**src/rtl/sgen_if.sv**
```systemverilog
// Frame handshake and serial-output bundle between a pattern source and its consumer.
// The master side issues frames; the slave side (the transmitter) serialises them.
interface sgen_if #(
   parameter int WIDTH = 8,
   parameter int LW    = 4
) ();
   logic             load;
   logic [WIDTH-1:0] data;
   logic [LW-1:0]    len;
   logic             ready;
   logic             busy;
   logic             so;
   logic             done;
   logic             run;

   modport master (
      output load, data, len,
      input  ready, busy, so, done, run
   );

   modport slave (
      input  load, data, len,
      output ready, busy, so, done, run
   );
endinterface

```
**src/rtl/sgen.sv**
```systemverilog
// Serial pattern transmitter: shifts a parallel frame out MSB-first, pads it with GAP zeros,
// and predicts the "three or more consecutive ones" detector output as run.
module sgen #(
   parameter int WIDTH = 8,
   parameter int LW    = 4,
   parameter int GAP   = 2
) (
   input  logic  ck,
   input  logic  reset,
   sgen_if.slave bus
);
   typedef enum logic [1:0] {
      S_IDLE = 2'd0,
      S_SEND = 2'd1,
      S_GAP  = 2'd2
   } state_t;

   localparam int            GW       = (GAP > 1) ? $clog2(GAP) : 1;
   localparam logic [GW-1:0] GAP_LAST = GW'((GAP > 0) ? GAP - 1 : 0);
   localparam logic [LW-1:0] WIDTH_L  = LW'(WIDTH);

   function automatic logic [LW-1:0] eff_len(input logic [LW-1:0] l);
      if (l == '0 || l > WIDTH_L) return WIDTH_L;
      return l;
   endfunction

   function automatic logic [1:0] sat_inc(input logic [1:0] c);
      return (c == 2'd3) ? c : c + 2'd1;
   endfunction

   state_t           state, state_nx;
   logic [WIDTH-1:0] shreg, shreg_nx;
   logic [LW-1:0]    cnt, cnt_nx;
   logic [GW-1:0]    gcnt, gcnt_nx;
   logic [1:0]       ones, ones_nx;
   logic             so_bit, so_nx;
   logic             busy_flag, busy_nx;
   logic             done_flag, done_nx;
   logic             run_flag, run_nx;
   logic [LW-1:0]    len_eff;
   logic [WIDTH-1:0] frame_lj;

   always_ff @(posedge ck or negedge reset) begin
      if (!reset) begin
         state     <= S_IDLE;
         shreg     <= '0;
         cnt       <= '0;
         gcnt      <= '0;
         ones      <= '0;
         so_bit    <= 1'b0;
         busy_flag <= 1'b0;
         done_flag <= 1'b0;
         run_flag  <= 1'b0;
      end else begin
         state     <= state_nx;
         shreg     <= shreg_nx;
         cnt       <= cnt_nx;
         gcnt      <= gcnt_nx;
         ones      <= ones_nx;
         so_bit    <= so_nx;
         busy_flag <= busy_nx;
         done_flag <= done_nx;
         run_flag  <= run_nx;
      end
   end

   always_comb begin
      state_nx = state;
      shreg_nx = shreg;
      cnt_nx   = cnt;
      gcnt_nx  = gcnt;
      so_nx    = 1'b0;
      busy_nx  = 1'b0;
      done_nx  = 1'b0;
      len_eff  = eff_len(bus.len);
      frame_lj = bus.data << (WIDTH_L - len_eff);

      // cnt counts the bits still to follow the one currently on so
      case (state)
         S_IDLE: begin
            if (bus.load) begin
               state_nx = S_SEND;
               so_nx    = frame_lj[WIDTH-1];
               shreg_nx = frame_lj << 1;
               cnt_nx   = len_eff - 1'b1;
               busy_nx  = 1'b1;
            end
         end
         S_SEND: begin
            busy_nx = 1'b1;
            if (cnt != '0) begin
               so_nx    = shreg[WIDTH-1];
               shreg_nx = shreg << 1;
               cnt_nx   = cnt - 1'b1;
            end else if (GAP > 0) begin
               state_nx = S_GAP;
               gcnt_nx  = GAP_LAST;
            end else begin
               state_nx = S_IDLE;
               busy_nx  = 1'b0;
               done_nx  = 1'b1;
            end
         end
         S_GAP: begin
            if (gcnt == '0) begin
               state_nx = S_IDLE;
               done_nx  = 1'b1;
            end else begin
               busy_nx = 1'b1;
               gcnt_nx = gcnt - 1'b1;
            end
         end
         default: state_nx = S_IDLE;
      endcase

      // ones holds the run length up to the previous cycle, mirroring the detector's sampling lag
      ones_nx = so_bit ? sat_inc(ones) : 2'd0;
      run_nx  = so_bit && (ones >= 2'd2);
   end

   assign bus.ready = (state == S_IDLE);
   assign bus.busy  = busy_flag;
   assign bus.so    = so_bit;
   assign bus.done  = done_flag;
   assign bus.run   = run_flag;
endmodule

```
**src/flat_wrapper.sv**
```systemverilog
// flat-port wrapper written by rule: the top's interface ports become plain ports
module sgen_flat 
#(
   parameter int WIDTH = 8,
   parameter int LW    = 4,
   parameter int GAP   = 2
)
  (ck, reset, bus_load, bus_data, bus_len, bus_ready, bus_busy, bus_so, bus_done, bus_run);
  sgen_if #(.WIDTH(WIDTH), .LW(LW)) bus_i ();
  input  logic ck;
  input  logic reset;
  input wire logic [$bits(bus_i.load)-1:0] bus_load;
  input wire logic [$bits(bus_i.data)-1:0] bus_data;
  input wire logic [$bits(bus_i.len)-1:0] bus_len;
  output wire logic [$bits(bus_i.ready)-1:0] bus_ready;
  output wire logic [$bits(bus_i.busy)-1:0] bus_busy;
  output wire logic [$bits(bus_i.so)-1:0] bus_so;
  output wire logic [$bits(bus_i.done)-1:0] bus_done;
  output wire logic [$bits(bus_i.run)-1:0] bus_run;
  assign bus_i.load = bus_load;
  assign bus_i.data = bus_data;
  assign bus_i.len = bus_len;
  assign bus_ready = bus_i.ready;
  assign bus_busy = bus_i.busy;
  assign bus_so = bus_i.so;
  assign bus_done = bus_i.done;
  assign bus_run = bus_i.run;
  sgen #(.WIDTH(WIDTH), .LW(LW), .GAP(GAP)) u_core (.ck(ck), .reset(reset), .bus(bus_i));
endmodule
```
**config.mk**
```make
export PLATFORM = asap7
export DESIGN_NAME = sgen_flat
export DESIGN_NICKNAME = d
export VERILOG_FILES = /design/src/rtl/sgen_if.sv /design/src/rtl/sgen.sv /design/src/flat_wrapper.sv
export SDC_FILE = /design/constraint.sdc
export NUM_CORES = 1
export LEC_CHECK = 0
export BUFFER_PORTS_ARGS = -buffer_cell BUFx2_ASAP7_75t_R
export CAP_MARGIN = 30
export CORE_ASPECT_RATIO = 0.5
export CORE_UTILIZATION = 57
export CORNER = WC
export DETAILED_ROUTE_END_ITERATION = 10
export GPL_TIMING_DRIVEN = 0
export PLACE_DENSITY = 0.81
export SLEW_MARGIN = 20
export SYNTH_ARGS = -nofsm -noshare
export SYNTH_HDL_FRONTEND = slang
export SYNTH_SLANG_ARGS = --single-unit
```
**constraint.sdc**
```tcl
# times in ps, capacitances in fF
create_clock -name ck -period 493 [get_ports ck]
set_input_delay 98.6 -clock ck [delete_from_list [all_inputs] [get_ports ck]]
set_output_delay 98.6 -clock ck [all_outputs]
set_load 3 [all_outputs]
```
==> metrics, run 1 <==
outcome=completed; f_max=2450 MHz; multi-input logic area=10.4 um2; Final Skew=7.92 ps; top cell type by total area after synthesis=DFFASRHQNx1; Final min period=408 ps; ratio of cells with drive above 1 in the final layout=35.1%; antenna viol nets, final=0; critical path endpoint category=flop; Iter 0 DRT Violations=59; crit-path max FO=8; GRT Resource Usage Total=7.12%; Critical Path AT=452 ps; DP Wirelength=280 um; Final Hold Viols=0; Slew headroom=58.5%; H-tree depth=1; CTS root buf=BUFx2; fin area=22.8 um2; Yosys reg bits=20; CTS tree=built; CTS Buf Count=3; IO Count=20; Setup violations, final=0; Die Ht=6.15 um; post-synth top area share=38.7%; 1st-pass router iterations=3; sequential share of the synthesized area=38.7%; Placer Congestion=0.560; number of fillers in the final layout=183; Max Cap Violations=0; HP Class=input pin to async pin; Synth area leaders=DFFASRHQNx1, AO21x1, OA21x2, INVx1, AND3x1; maximum VDD drop=2560 uV; P_leak=206 nW; Synth Warn #=1; required time of the critical path=537 ps; DRC=0; CTS max path bufs=2; port bufs=17; Seq. cell area=7.58 um2; hold_buf cts=0; final period utilization=82.7%; Cell Pwr Density=9130 nW/um2; Final nets=201; share of flip-flops with an asynchronous set or reset=100%; per-cell routed wire length=1.59 um; global-route wire length before repair=577 um; mean post-synth cell area=0.135 um2; count leader, synth=DFFASRHQNx1; area grow syn2layout=16.5%; Core ar.=33.5 um2; final WL=342 um; count of cell types in the netlist=35; Primary FF master, synth=DFFASRHQNx1; Syn Inst Count=145; number of global-route vias before repair=1,319; GRT overflow=0; Clock transition at path regs=57 ps; RSZ-0062 raised after global routing=false; postcts setup bufs=0; crit path cell chain=AND3x1 -> AOI21x1 -> INVx2 -> AND5x1 -> AO21x1; critical path class=flop to flop; die area=63.2 um2; clock latency on the worst-skew pair=71 ps; initial core utilization=58.6%; Post-CTS Resized=0; vias=1,437; startpoint types=flop; clock sinks=20; Largest stage delay, worst path=131 ps; mapped cell area=19.6 um2; final slew viol count=0; die width=10.3 um; setup_tns=0 ps; Worst Tran Pin Value=133 ps; ant diodes=0; Worst path slowest cell=DFFASRHQNx1; largest net degree at the start of global routing=21; placed inst area=22.5 um2; FP Rows=15; vias per cell=6.68; Synth top cells by count=DFFASRHQNx1, AO21x1, INVx1
==> logic make-up (layout without fill, tap and decap cells) <==
kind of cell    count (synthesis)  count (layout)  share of synthesized area (%)
compound gates                 52              52                           29.5
xor+xnor                        2               2                           1.71
buf+inv                        26              47                           8.26
flops                          20              20                           38.7
other cells                     1              20                          0.223
simple gates                   44              44                           21.7
==> final timing paths <==
path	startpoint	endpoint	slack (ps)	depth (start not counted)
worst max-delay path	u_core.state[1]	u_core.shreg[1]	85	5
worst min-delay path	reset	u_core.shreg[6]	34	1
worst max register to register	u_core.state[1]	u_core.shreg[1]	85	5
worst min register to register	u_core.shreg[5]	u_core.shreg[5]	82	1
max in group asynchronous	reset	u_core.shreg[4]	421	1
min in group ck	u_core.shreg[5]	u_core.shreg[5]	82	1
==> registers in the layout (all words and copies together), names as in the netlist <==
signal / flops
u_core.bus.busy: 1
u_core.bus.done: 1
u_core.bus.run: 1
u_core.bus.so: 1
u_core.cnt: 4
u_core.gcnt: 1
u_core.ones: 2
u_core.shreg: 7
u_core.state: 2
==> per-layer routing <==
layer | wire (um) | track usage (%) | vias up
M6 | 0 | 0 | 0
M1 | - | - | 567
M5 | 7 | 1.61 | 0
M4 | 43 | 2.45 | 8
M3 | 164 | 14.2 | 95
M2 | 127 | 16.4 | 767
M7 | 0 | 0 | -
==> area by class of cell <==
class / instances / area share (%)
tap: 30 / 3.83
sequential: 20 / 33.2
clock buffer: 3 / 0.958
multi-input combinational: 98 / 45.3
clock inverter: 1 / 0.319
timing repair buffer: 17 / 5.43
tie: 20 / 3.83
buffer: 8 / 3.45
inverter: 18 / 3.64
==> through the flow <==
step	power [mW]	hold WS (ps)	instances	worst slack, ps	util (%)
after floorplan	0.174	70.4	164	100	-
after global placement	0.189	82.6	211	77.4	67.4
after detailed placement	0.192	83.9	211	72.0	67.4
after CTS	0.208	35.1	215	86.3	68.2
after global routing	0.216	33.7	215	70.8	68.2
final	0.208	34.2	215	85.2	68.2
==> critical path, delay by kind of cell (launching register included) <==
| family | cells | cell delay [ps] |
|---|---|---|
| simple gates | 2 | 143 |
| flops | 1 | 131 |
| compound gates | 2 | 66 |
| buf+inv | 1 | 39 |
==> placed cells by master, fill, tap and decap left out, types with 4 or more instances in the layout <==
| cell | n |
|---|---|
| BUFx2 | 22 |
| DFFASRHQNx1 | 20 |
| TIEHIx1 | 20 |
| AO21x1 | 16 |
| INVx1 | 15 |
| OA21x2 | 10 |
| AND3x1 | 7 |
| AND2x2 | 6 |
| OR3x1 | 6 |
| NAND2x1 | 5 |
| OAI21x1 | 5 |
| OR2x2 | 5 |
| AO32x1 | 5 |
| NOR2x1 | 4 |
| AOI21x1 | 4 |
| OA211x2 | 4 |
==> report_power, final <==
part / total, mW / internal (mW) / switching [mW] / leakage (nW)
Combinational: 0.119 / 0.0613 / 0.0577 / 156
Clock: 0.0176 / 0.00562 / 0.0119 / 3.89
Sequential: 0.0717 / 0.0590 / 0.0127 / 45.5
Total: 0.208 / 0.126 / 0.0824 / 206
(Power assumes the default switching activity.)
==> inputs of run 2 (changes only) <==
--- a/config.mk
+++ b/config.mk
@@ -5,14 +5,15 @@
 export SDC_FILE = /design/constraint.sdc
 export NUM_CORES = 1
 export LEC_CHECK = 0
+export ABC_AREA = 1
 export BUFFER_PORTS_ARGS = -buffer_cell BUFx2_ASAP7_75t_R
 export CAP_MARGIN = 30
 export CORE_ASPECT_RATIO = 0.5
-export CORE_UTILIZATION = 57
+export CORE_UTILIZATION = 52
 export CORNER = WC
 export DETAILED_ROUTE_END_ITERATION = 10
 export GPL_TIMING_DRIVEN = 0
-export PLACE_DENSITY = 0.81
+export PLACE_DENSITY = 0.78
 export SLEW_MARGIN = 20
 export SYNTH_ARGS = -nofsm -noshare
 export SYNTH_HDL_FRONTEND = slang
==> constraint.sdc (replaced) <==
# times in ps, capacitances in fF
create_clock -name ck -period 360 [get_ports ck]
set_input_delay 72 -clock ck [delete_from_list [all_inputs] [get_ports ck]]
set_output_delay 72 -clock ck [all_outputs]
set_load 3 [all_outputs]
==> metrics, run 2 <==
RSZ-0062 raised after global routing=true (was false); Final nets=238 (was 201); DRT M2 WL=143 um (was 127 um); biggest registers after layout=u_core.shreg x7, u_core.cnt x4 (unchanged); DR top layer=M5 (unchanged); Min Hold Slack=8.87 ps (was 34.2 ps); mean post-synth cell area=0.131 um2 (was 0.135 um2); count leader, synth=NAND2x1 (was DFFASRHQNx1); Worst path slowest cell=DFFASRHQNx1 (unchanged); Slew headroom=55.7% (was 58.5%); largest family of logic cells by synthesized area=simple AND/OR/NAND/NOR gates (was compound AO/OA/AOI/OAI gates); final period utilization=99.1% (was 82.7%); startpoint types=flop (unchanged); XOR/XNOR share of the synthesized area=1.53% (was 1.71%); DR WL M3=171 um (was 164 um); ratio of cells with drive above 1 in the final layout=32.0% (was 35.1%); die width=11.0 um (was 10.3 um); clock sinks=20 (unchanged); CTS max path bufs=2 (unchanged); Iter 0 DRT Violations=30 (was 59); final slew viol count=0 (unchanged); number of global-route vias before repair=1,430 (was 1,319); port bufs=18 (was 17); crit path buf inv count=3 (was 1); HP Class=input pin to async pin (unchanged); antenna viol nets, final=0 (unchanged); IO Count=20 (unchanged); simple-gate share of the synthesized area=27.4% (was 21.7%); most used cell, CP=BUFx3; Max Cap Violations=0 (unchanged); Worst Tran Pin Value=142 ps (was 133 ps); M4 WL=37 um (was 43 um); Critical Path AT=406 ps (was 452 ps); Clock transition at path regs=54 ps (was 57 ps); f_max=2800 MHz (was 2450 MHz); post-synth top area share=36.1% (was 38.7%); CTS Buf Count=3 (unchanged); setup_tns=0 ps (unchanged); sequential share of the synthesized area=36.1% (was 38.7%); hold_buf cts=0 (unchanged); DP Wirelength=266 um (was 280 um); DP Cell Count=229 (was 211); Final min period=357 ps (was 408 ps); P_leak=250 nW (was 206 nW); Synth Warn #=1 (unchanged); die area=71.3 um2 (was 63.2 um2); crit path cell chain=BUFx3 -> AND3x4 -> INVx5 -> NAND2x2 -> BUFx3 -> NAND2x1 -> OA21x2 (was AND3x1 -> AOI21x1 -> INVx2 -> AND5x1 -> AO21x1); vias=1,512 (was 1,437); Largest stage delay, worst path=113 ps (was 131 ps); required time of the critical path=409 ps (was 537 ps); H-tree depth=1 (unchanged); outcome=completed (unchanged); Compound-Gate Fraction of Synth Area=26.7% (was 29.5%); DRC=0 (unchanged); most common cell after layout, fill and taps aside=BUFx2 (unchanged); total power=353 uW (was 208 uW); Biggest register=u_core.shreg (unchanged); Placer Congestion=0.521 (was 0.560); top cell type by total area after synthesis=DFFASRHQNx1 (unchanged); Util after Layout=69.4% (was 68.2%); Yosys reg bits=20 (unchanged); clock latency on the worst-skew pair=69 ps (was 71 ps); area grow syn2layout=27.2% (was 16.5%); Synth top cells by count=NAND2x1, OAI21x1, INVx1 (was DFFASRHQNx1, AO21x1, INVx1); Setup violations, final=0 (unchanged); GRT overflow=0 (unchanged); commonest cells after routing, fill and taps aside=BUFx2, NAND2x1, OAI21x1 (was BUFx2, DFFASRHQNx1, TIEHIx1); ant diodes=0 (unchanged); Cell Pwr Density=13,200 nW/um2 (was 9130 nW/um2); mapped cell area=21.0 um2 (was 19.6 um2); FP Rows=16 (was 15); maximum VDD drop=3790 uV (was 2560 uV); CTS root buf=BUFx2 (unchanged); per-cell routed wire length=1.41 um (was 1.59 um); global-route wire length before repair=620 um (was 577 um); final WL=357 um (was 342 um); CTS tree=built (unchanged); count of cell types in the netlist=29 (was 35); Primary FF master, synth=DFFASRHQNx1 (unchanged); share of flip-flops with an asynchronous set or reset=100% (unchanged); Core ar.=38.5 um2 (was 33.5 um2); post-synthesis adder-cell area fraction=0% (unchanged); crit-path max FO=8 (unchanged); Syn Inst Count=160 (was 145); largest net degree at the start of global routing=21 (unchanged); 1st-pass router iterations=2 (was 3); Final Hold Viols=0 (unchanged); critical path class=flop to flop (unchanged); initial core utilization=54.5% (was 58.6%); critical path endpoint category=flop (unchanged); Finished Layout Cells=254 (was 215); vias per cell=5.95 (was 6.68); Die Ht=6.49 um (was 6.15 um); max FFs per register=7 (unchanged); crit-path leading delay family=flip-flops (was simple AND/OR/NAND/NOR gates); GRT Resource Usage Total=6.65% (was 7.12%); Final Skew=6.49 ps (was 7.92 ps); Synth area leaders=DFFASRHQNx1, OAI21x1, NAND2x1, NOR2x1, AOI21x1 (was DFFASRHQNx1, AO21x1, OA21x2, INVx1, AND3x1)
[run 2: cell count changes after synthesis, sizes merged, moves of 6 or more]
cell and delta:
OAI21 +18, INV +6, OA21 -6, NAND2 +21, NOR2 +11, AO21 -8
[run 2: routing by layer]
| metal | vias to the layer above | global-route usage [%] |
|---|---|---|
| M1 | 624 | - |
| M2 | 814 | 15.8 |
| M3 | 69 | 12.9 |
| M4 | 5 | 2.35 |
| M5 | 0 | 1.41 |
| M6 | 0 | 0 |
| M7 | - | 0 |
[run 2: timing repair]
| item | CTS | global route |
|---|---|---|
| gates cloned | 1 | 0 |
| gates resized for setup | 10 | 10 |
| pin swaps | 3 | 5 |
| endpoints found under the setup margin | 12 | 10 |
| setup buffers | 11 | 9 |
[run 2: cell families after synthesis]
| kind of cell | after synthesis |
|---|---|
| AND/OR/NAND/NOR | 61 |
| AO/OA/AOI/OAI | 49 |
| other | 1 |
| buffers and inverters | 27 |
| XOR/XNOR | 2 |
| flip-flops | 20 |
[run 2: stage by stage]
step                      cell area, um2  setup slack (ps)
after global routing                26.7             -5.00
final                               26.7              3.23
after CTS                           25.7             0.269
after global placement              24.1             -53.8
after floorplan                     21.8             -28.6
after detailed placement            24.1             -56.6
[run 2: final timing paths]
| check | from | to | slack, ps | cells after the start |
|---|---|---|---|---|
| max | u_core.state[0] | u_core.cnt[0] | 3 | 7 |
| min reg2reg | u_core.shreg[1] | u_core.shreg[1] | 81 | 1 |
| max reg2reg | u_core.state[0] | u_core.cnt[0] | 3 | 7 |
| min in group ck | bus_len[3] | u_core.cnt[3] | 56 | 4 |
| min | reset | u_core.bus.run | 9 | 1 |
| max in group asynchronous | reset | u_core.bus.done | 312 | 1 |
[run 2: cell type report]
| class | count | area (um2) |
|---|---|---|
| Buffer | 3 | 0.496 |
| Clock buffer | 3 | 0.219 |
| Clock inverter | 1 | 0.0729 |
| Fill cell | 210 | 11.8 |
| Inverter | 24 | 1.28 |
| Multi-Input combinational cell | 112 | 12.1 |
| Sequential cell | 20 | 7.58 |
| Tap cell | 32 | 0.933 |
| Tie cell | 20 | 0.875 |
| Timing Repair Buffer | 39 | 3.09 |
[run 2: where the power goes]
group	leakage [nW]	switching, mW	internal, mW	total (mW)
registers	46.0	0.0120	0.0824	0.0944
clock network	3.89	0.0158	0.00771	0.0235
logic	200	0.124	0.111	0.235
total	250	0.152	0.201	0.353
==> inputs of run 3 (changes only) <==
--- a/config.mk
+++ b/config.mk
@@ -6,7 +6,7 @@
 export NUM_CORES = 1
 export LEC_CHECK = 0
 export ABC_AREA = 1
-export BUFFER_PORTS_ARGS = -buffer_cell BUFx2_ASAP7_75t_R
+export BUFFER_PORTS_ARGS = -buffer_cell BUFx3_ASAP7_75t_R
 export CAP_MARGIN = 30
 export CORE_ASPECT_RATIO = 0.5
 export CORE_UTILIZATION = 52
==> metrics, run 3 (synthesis gave the netlist of run 2 again) <==
outcome=finished with violations (was completed); failing checks=setup timing; Combinational Power Share=66.6% (about the same); Critical Path Source=u_core.state[1] (was u_core.state[0]); startpoint types=flop (unchanged); P_leak=259 nW (was 250 nW); fin area=26.8 um2 (was 26.7 um2); most common cell after layout, fill and taps aside=OAI21x1 (was BUFx2); GRT Resource Usage Total=6.75% (was 6.65%); RSZ-0062 raised after global routing=true (unchanged); Slew headroom=56.1% (was 55.7%); antenna viol nets, final=0 (unchanged); ant diodes=0 (unchanged); critical path endpoint category=flop (unchanged); required time of the critical path=405 ps (was 409 ps); crit-path max FO=4 (was 8); clock latency on the worst-skew pair=70 ps (was 69 ps); Min Hold Slack=16.5 ps (was 8.87 ps); commonest cells after routing, fill and taps aside=OAI21x1, NAND2x1, BUFx3 (was BUFx2, NAND2x1, OAI21x1); Setup violations, final=5 (was 0); per-cell routed wire length=1.44 um (was 1.41 um); die width=11.0 um (unchanged); Util after Layout=69.5% (was 69.4%); multi-input logic area=12.0 um2 (was 12.1 um2); maximum VDD drop=3730 uV (was 3790 uV); H-tree depth=1 (unchanged); Final Skew=6.62 ps (was 6.49 ps); Finished Layout Cells=252 (was 254); biggest registers after layout=u_core.shreg x7, u_core.cnt x4 (unchanged); IO Count=20 (unchanged); Clock power frac=6.7% (about the same); layer with the highest usage=M2 (unchanged); final slew viol count=0 (unchanged); Core ar.=38.5 um2 (unchanged); f_max=2740 MHz (was 2800 MHz); 1st-pass router iterations=4 (was 2); critical path class=flop to flop (unchanged); vias=1,535 (was 1,512); HP Class=input pin to async pin (unchanged); Iter 0 DRT Violations=29 (was 30); Critical Path AT=409 ps (was 406 ps); initial core utilization=54.5% (unchanged); Placer Congestion=0.516 (was 0.521); Max Cap Violations=0 (unchanged); Clock transition at path regs=55 ps (was 54 ps); DP Wirelength=269 um (was 266 um); Final Hold Viols=0 (unchanged); P_int=203 uW (was 201 uW); max FFs per register=7 (unchanged); port bufs=18 (unchanged); Net Sw Frac=42.7% (was 43.1%); worst slack, placed=-56.3 ps (was -56.6 ps); DRC=0 (unchanged); clock sinks=20 (unchanged); grt M2 use=16.3% (was 15.8%); Biggest register=u_core.shreg (unchanged); global-route wire length before repair=637 um (was 620 um); M4 usage=2.01% (was 2.35%); CTS Buf Count=3 (unchanged); sequential share of power=26.7% (about the same); CTS max path bufs=2 (unchanged); largest net degree at the start of global routing=21 (unchanged); FP Rows=16 (unchanged); grt M3 use=12.9% (about the same); Seq. cell area=7.58 um2 (unchanged); Cell Pwr Density=13,300 nW/um2 (was 13,200 nW/um2); CTS tree=built (unchanged); vias per cell=6.09 (was 5.95); Die Ht=6.49 um (unchanged); area grow syn2layout=27.5% (was 27.2%); Final min period=365 ps (was 357 ps); final WL=364 um (was 357 um); Sw Pwr=152 uW (about the same); DP Cell Count=229 (unchanged); critical register-to-register path startpoint=u_core.state[1] (was u_core.state[0]); Final nets=236 (was 238); Worst Tran Pin Value=140 ps (was 142 ps); placed inst area=24.3 um2 (was 24.1 um2); number of global-route vias before repair=1,459 (was 1,430); number of fillers in the final layout=224 (was 210); GRT overflow=0 (unchanged); ratio of cells with drive above 1 in the final layout=30.9% (was 32.0%); die area=71.3 um2 (unchanged); CTS root buf=BUFx2 (unchanged); post-route setup slack=-4.81 ps (was 3.23 ps); final period utilization=101% (was 99.1%)
-- run 3: per-stage QoR --
stage / TNS [ps] / power, mW
2_1_floorplan: -164 / 0.258
3_3_place_gp: -473 / 0.281
3_5_place_dp: -508 / 0.284
4_1_cts: 0 / 0.341
5_1_grt: -115 / 0.371
6_report: -15.7 / 0.355
-- run 3: critical path: stages (launching register included) --
cell and delay (ps):
DFFASRHQNx1 121, BUFx3 44, INVx3 15, NOR2x2 20, NAND2x1 27, OAI21x1 33
XNOR2x2 51, AO21x1 27
-- run 3: worst paths after layout --
kind | to | slack (ps) | cells past startpoint
max | u_core.cnt[1] | -5 | 7
min | u_core.bus.run | 16 | 2
max reg2reg | u_core.cnt[1] | -5 | 7
min reg2reg | u_core.shreg[1] | 81 | 1
max in group asynchronous | u_core.cnt[1] | 308 | 2
min in group ck | u_core.bus.so | 52 | 4
-- run 3: area by class of cell --
cell class              count  area share, %
multi-input cells         112           44.9
flip-flops and latches     20           28.3
repair buffers             37           12.3
inverters                  24           4.74
well taps                  32           3.49
tie cells                  20           3.27
plain buffers               3           1.85
clock buffers               3          0.817
clock inverters             1          0.272
-- run 3: what timing repair did --
action,4_1_cts,5_1_grt
pin swaps,3,6
cloned,1,0
hold buffers,1,0
gates resized for setup,12,5
setup buffers,12,5
endpoints found under the hold margin,20,0
setup endpoints to repair,12,11
-- run 3: per-layer routing --
| layer | share of wire [%] | wire length (um) | vias to the layer above |
|---|---|---|---|
| M6 | 0 | 0 | 0 |
| M5 | 1.6 | 6 | 0 |
| M7 | 0 | 0 | - |
| M2 | 41 | 150 | 828 |
| M1 | - | - | 620 |
| M3 | 46 | 167 | 77 |
| M4 | 11 | 39 | 10 |
-- run 3: power groups by stage --
stage               clock network (mW)  logic, mW  registers (mW)
floorplan                            0      0.161          0.0976
global placement                     0      0.182          0.0993
detailed placement                   0      0.185          0.0997
CTS                             0.0239      0.222          0.0945
global route                    0.0260      0.248          0.0965
finish                          0.0239      0.237          0.0948
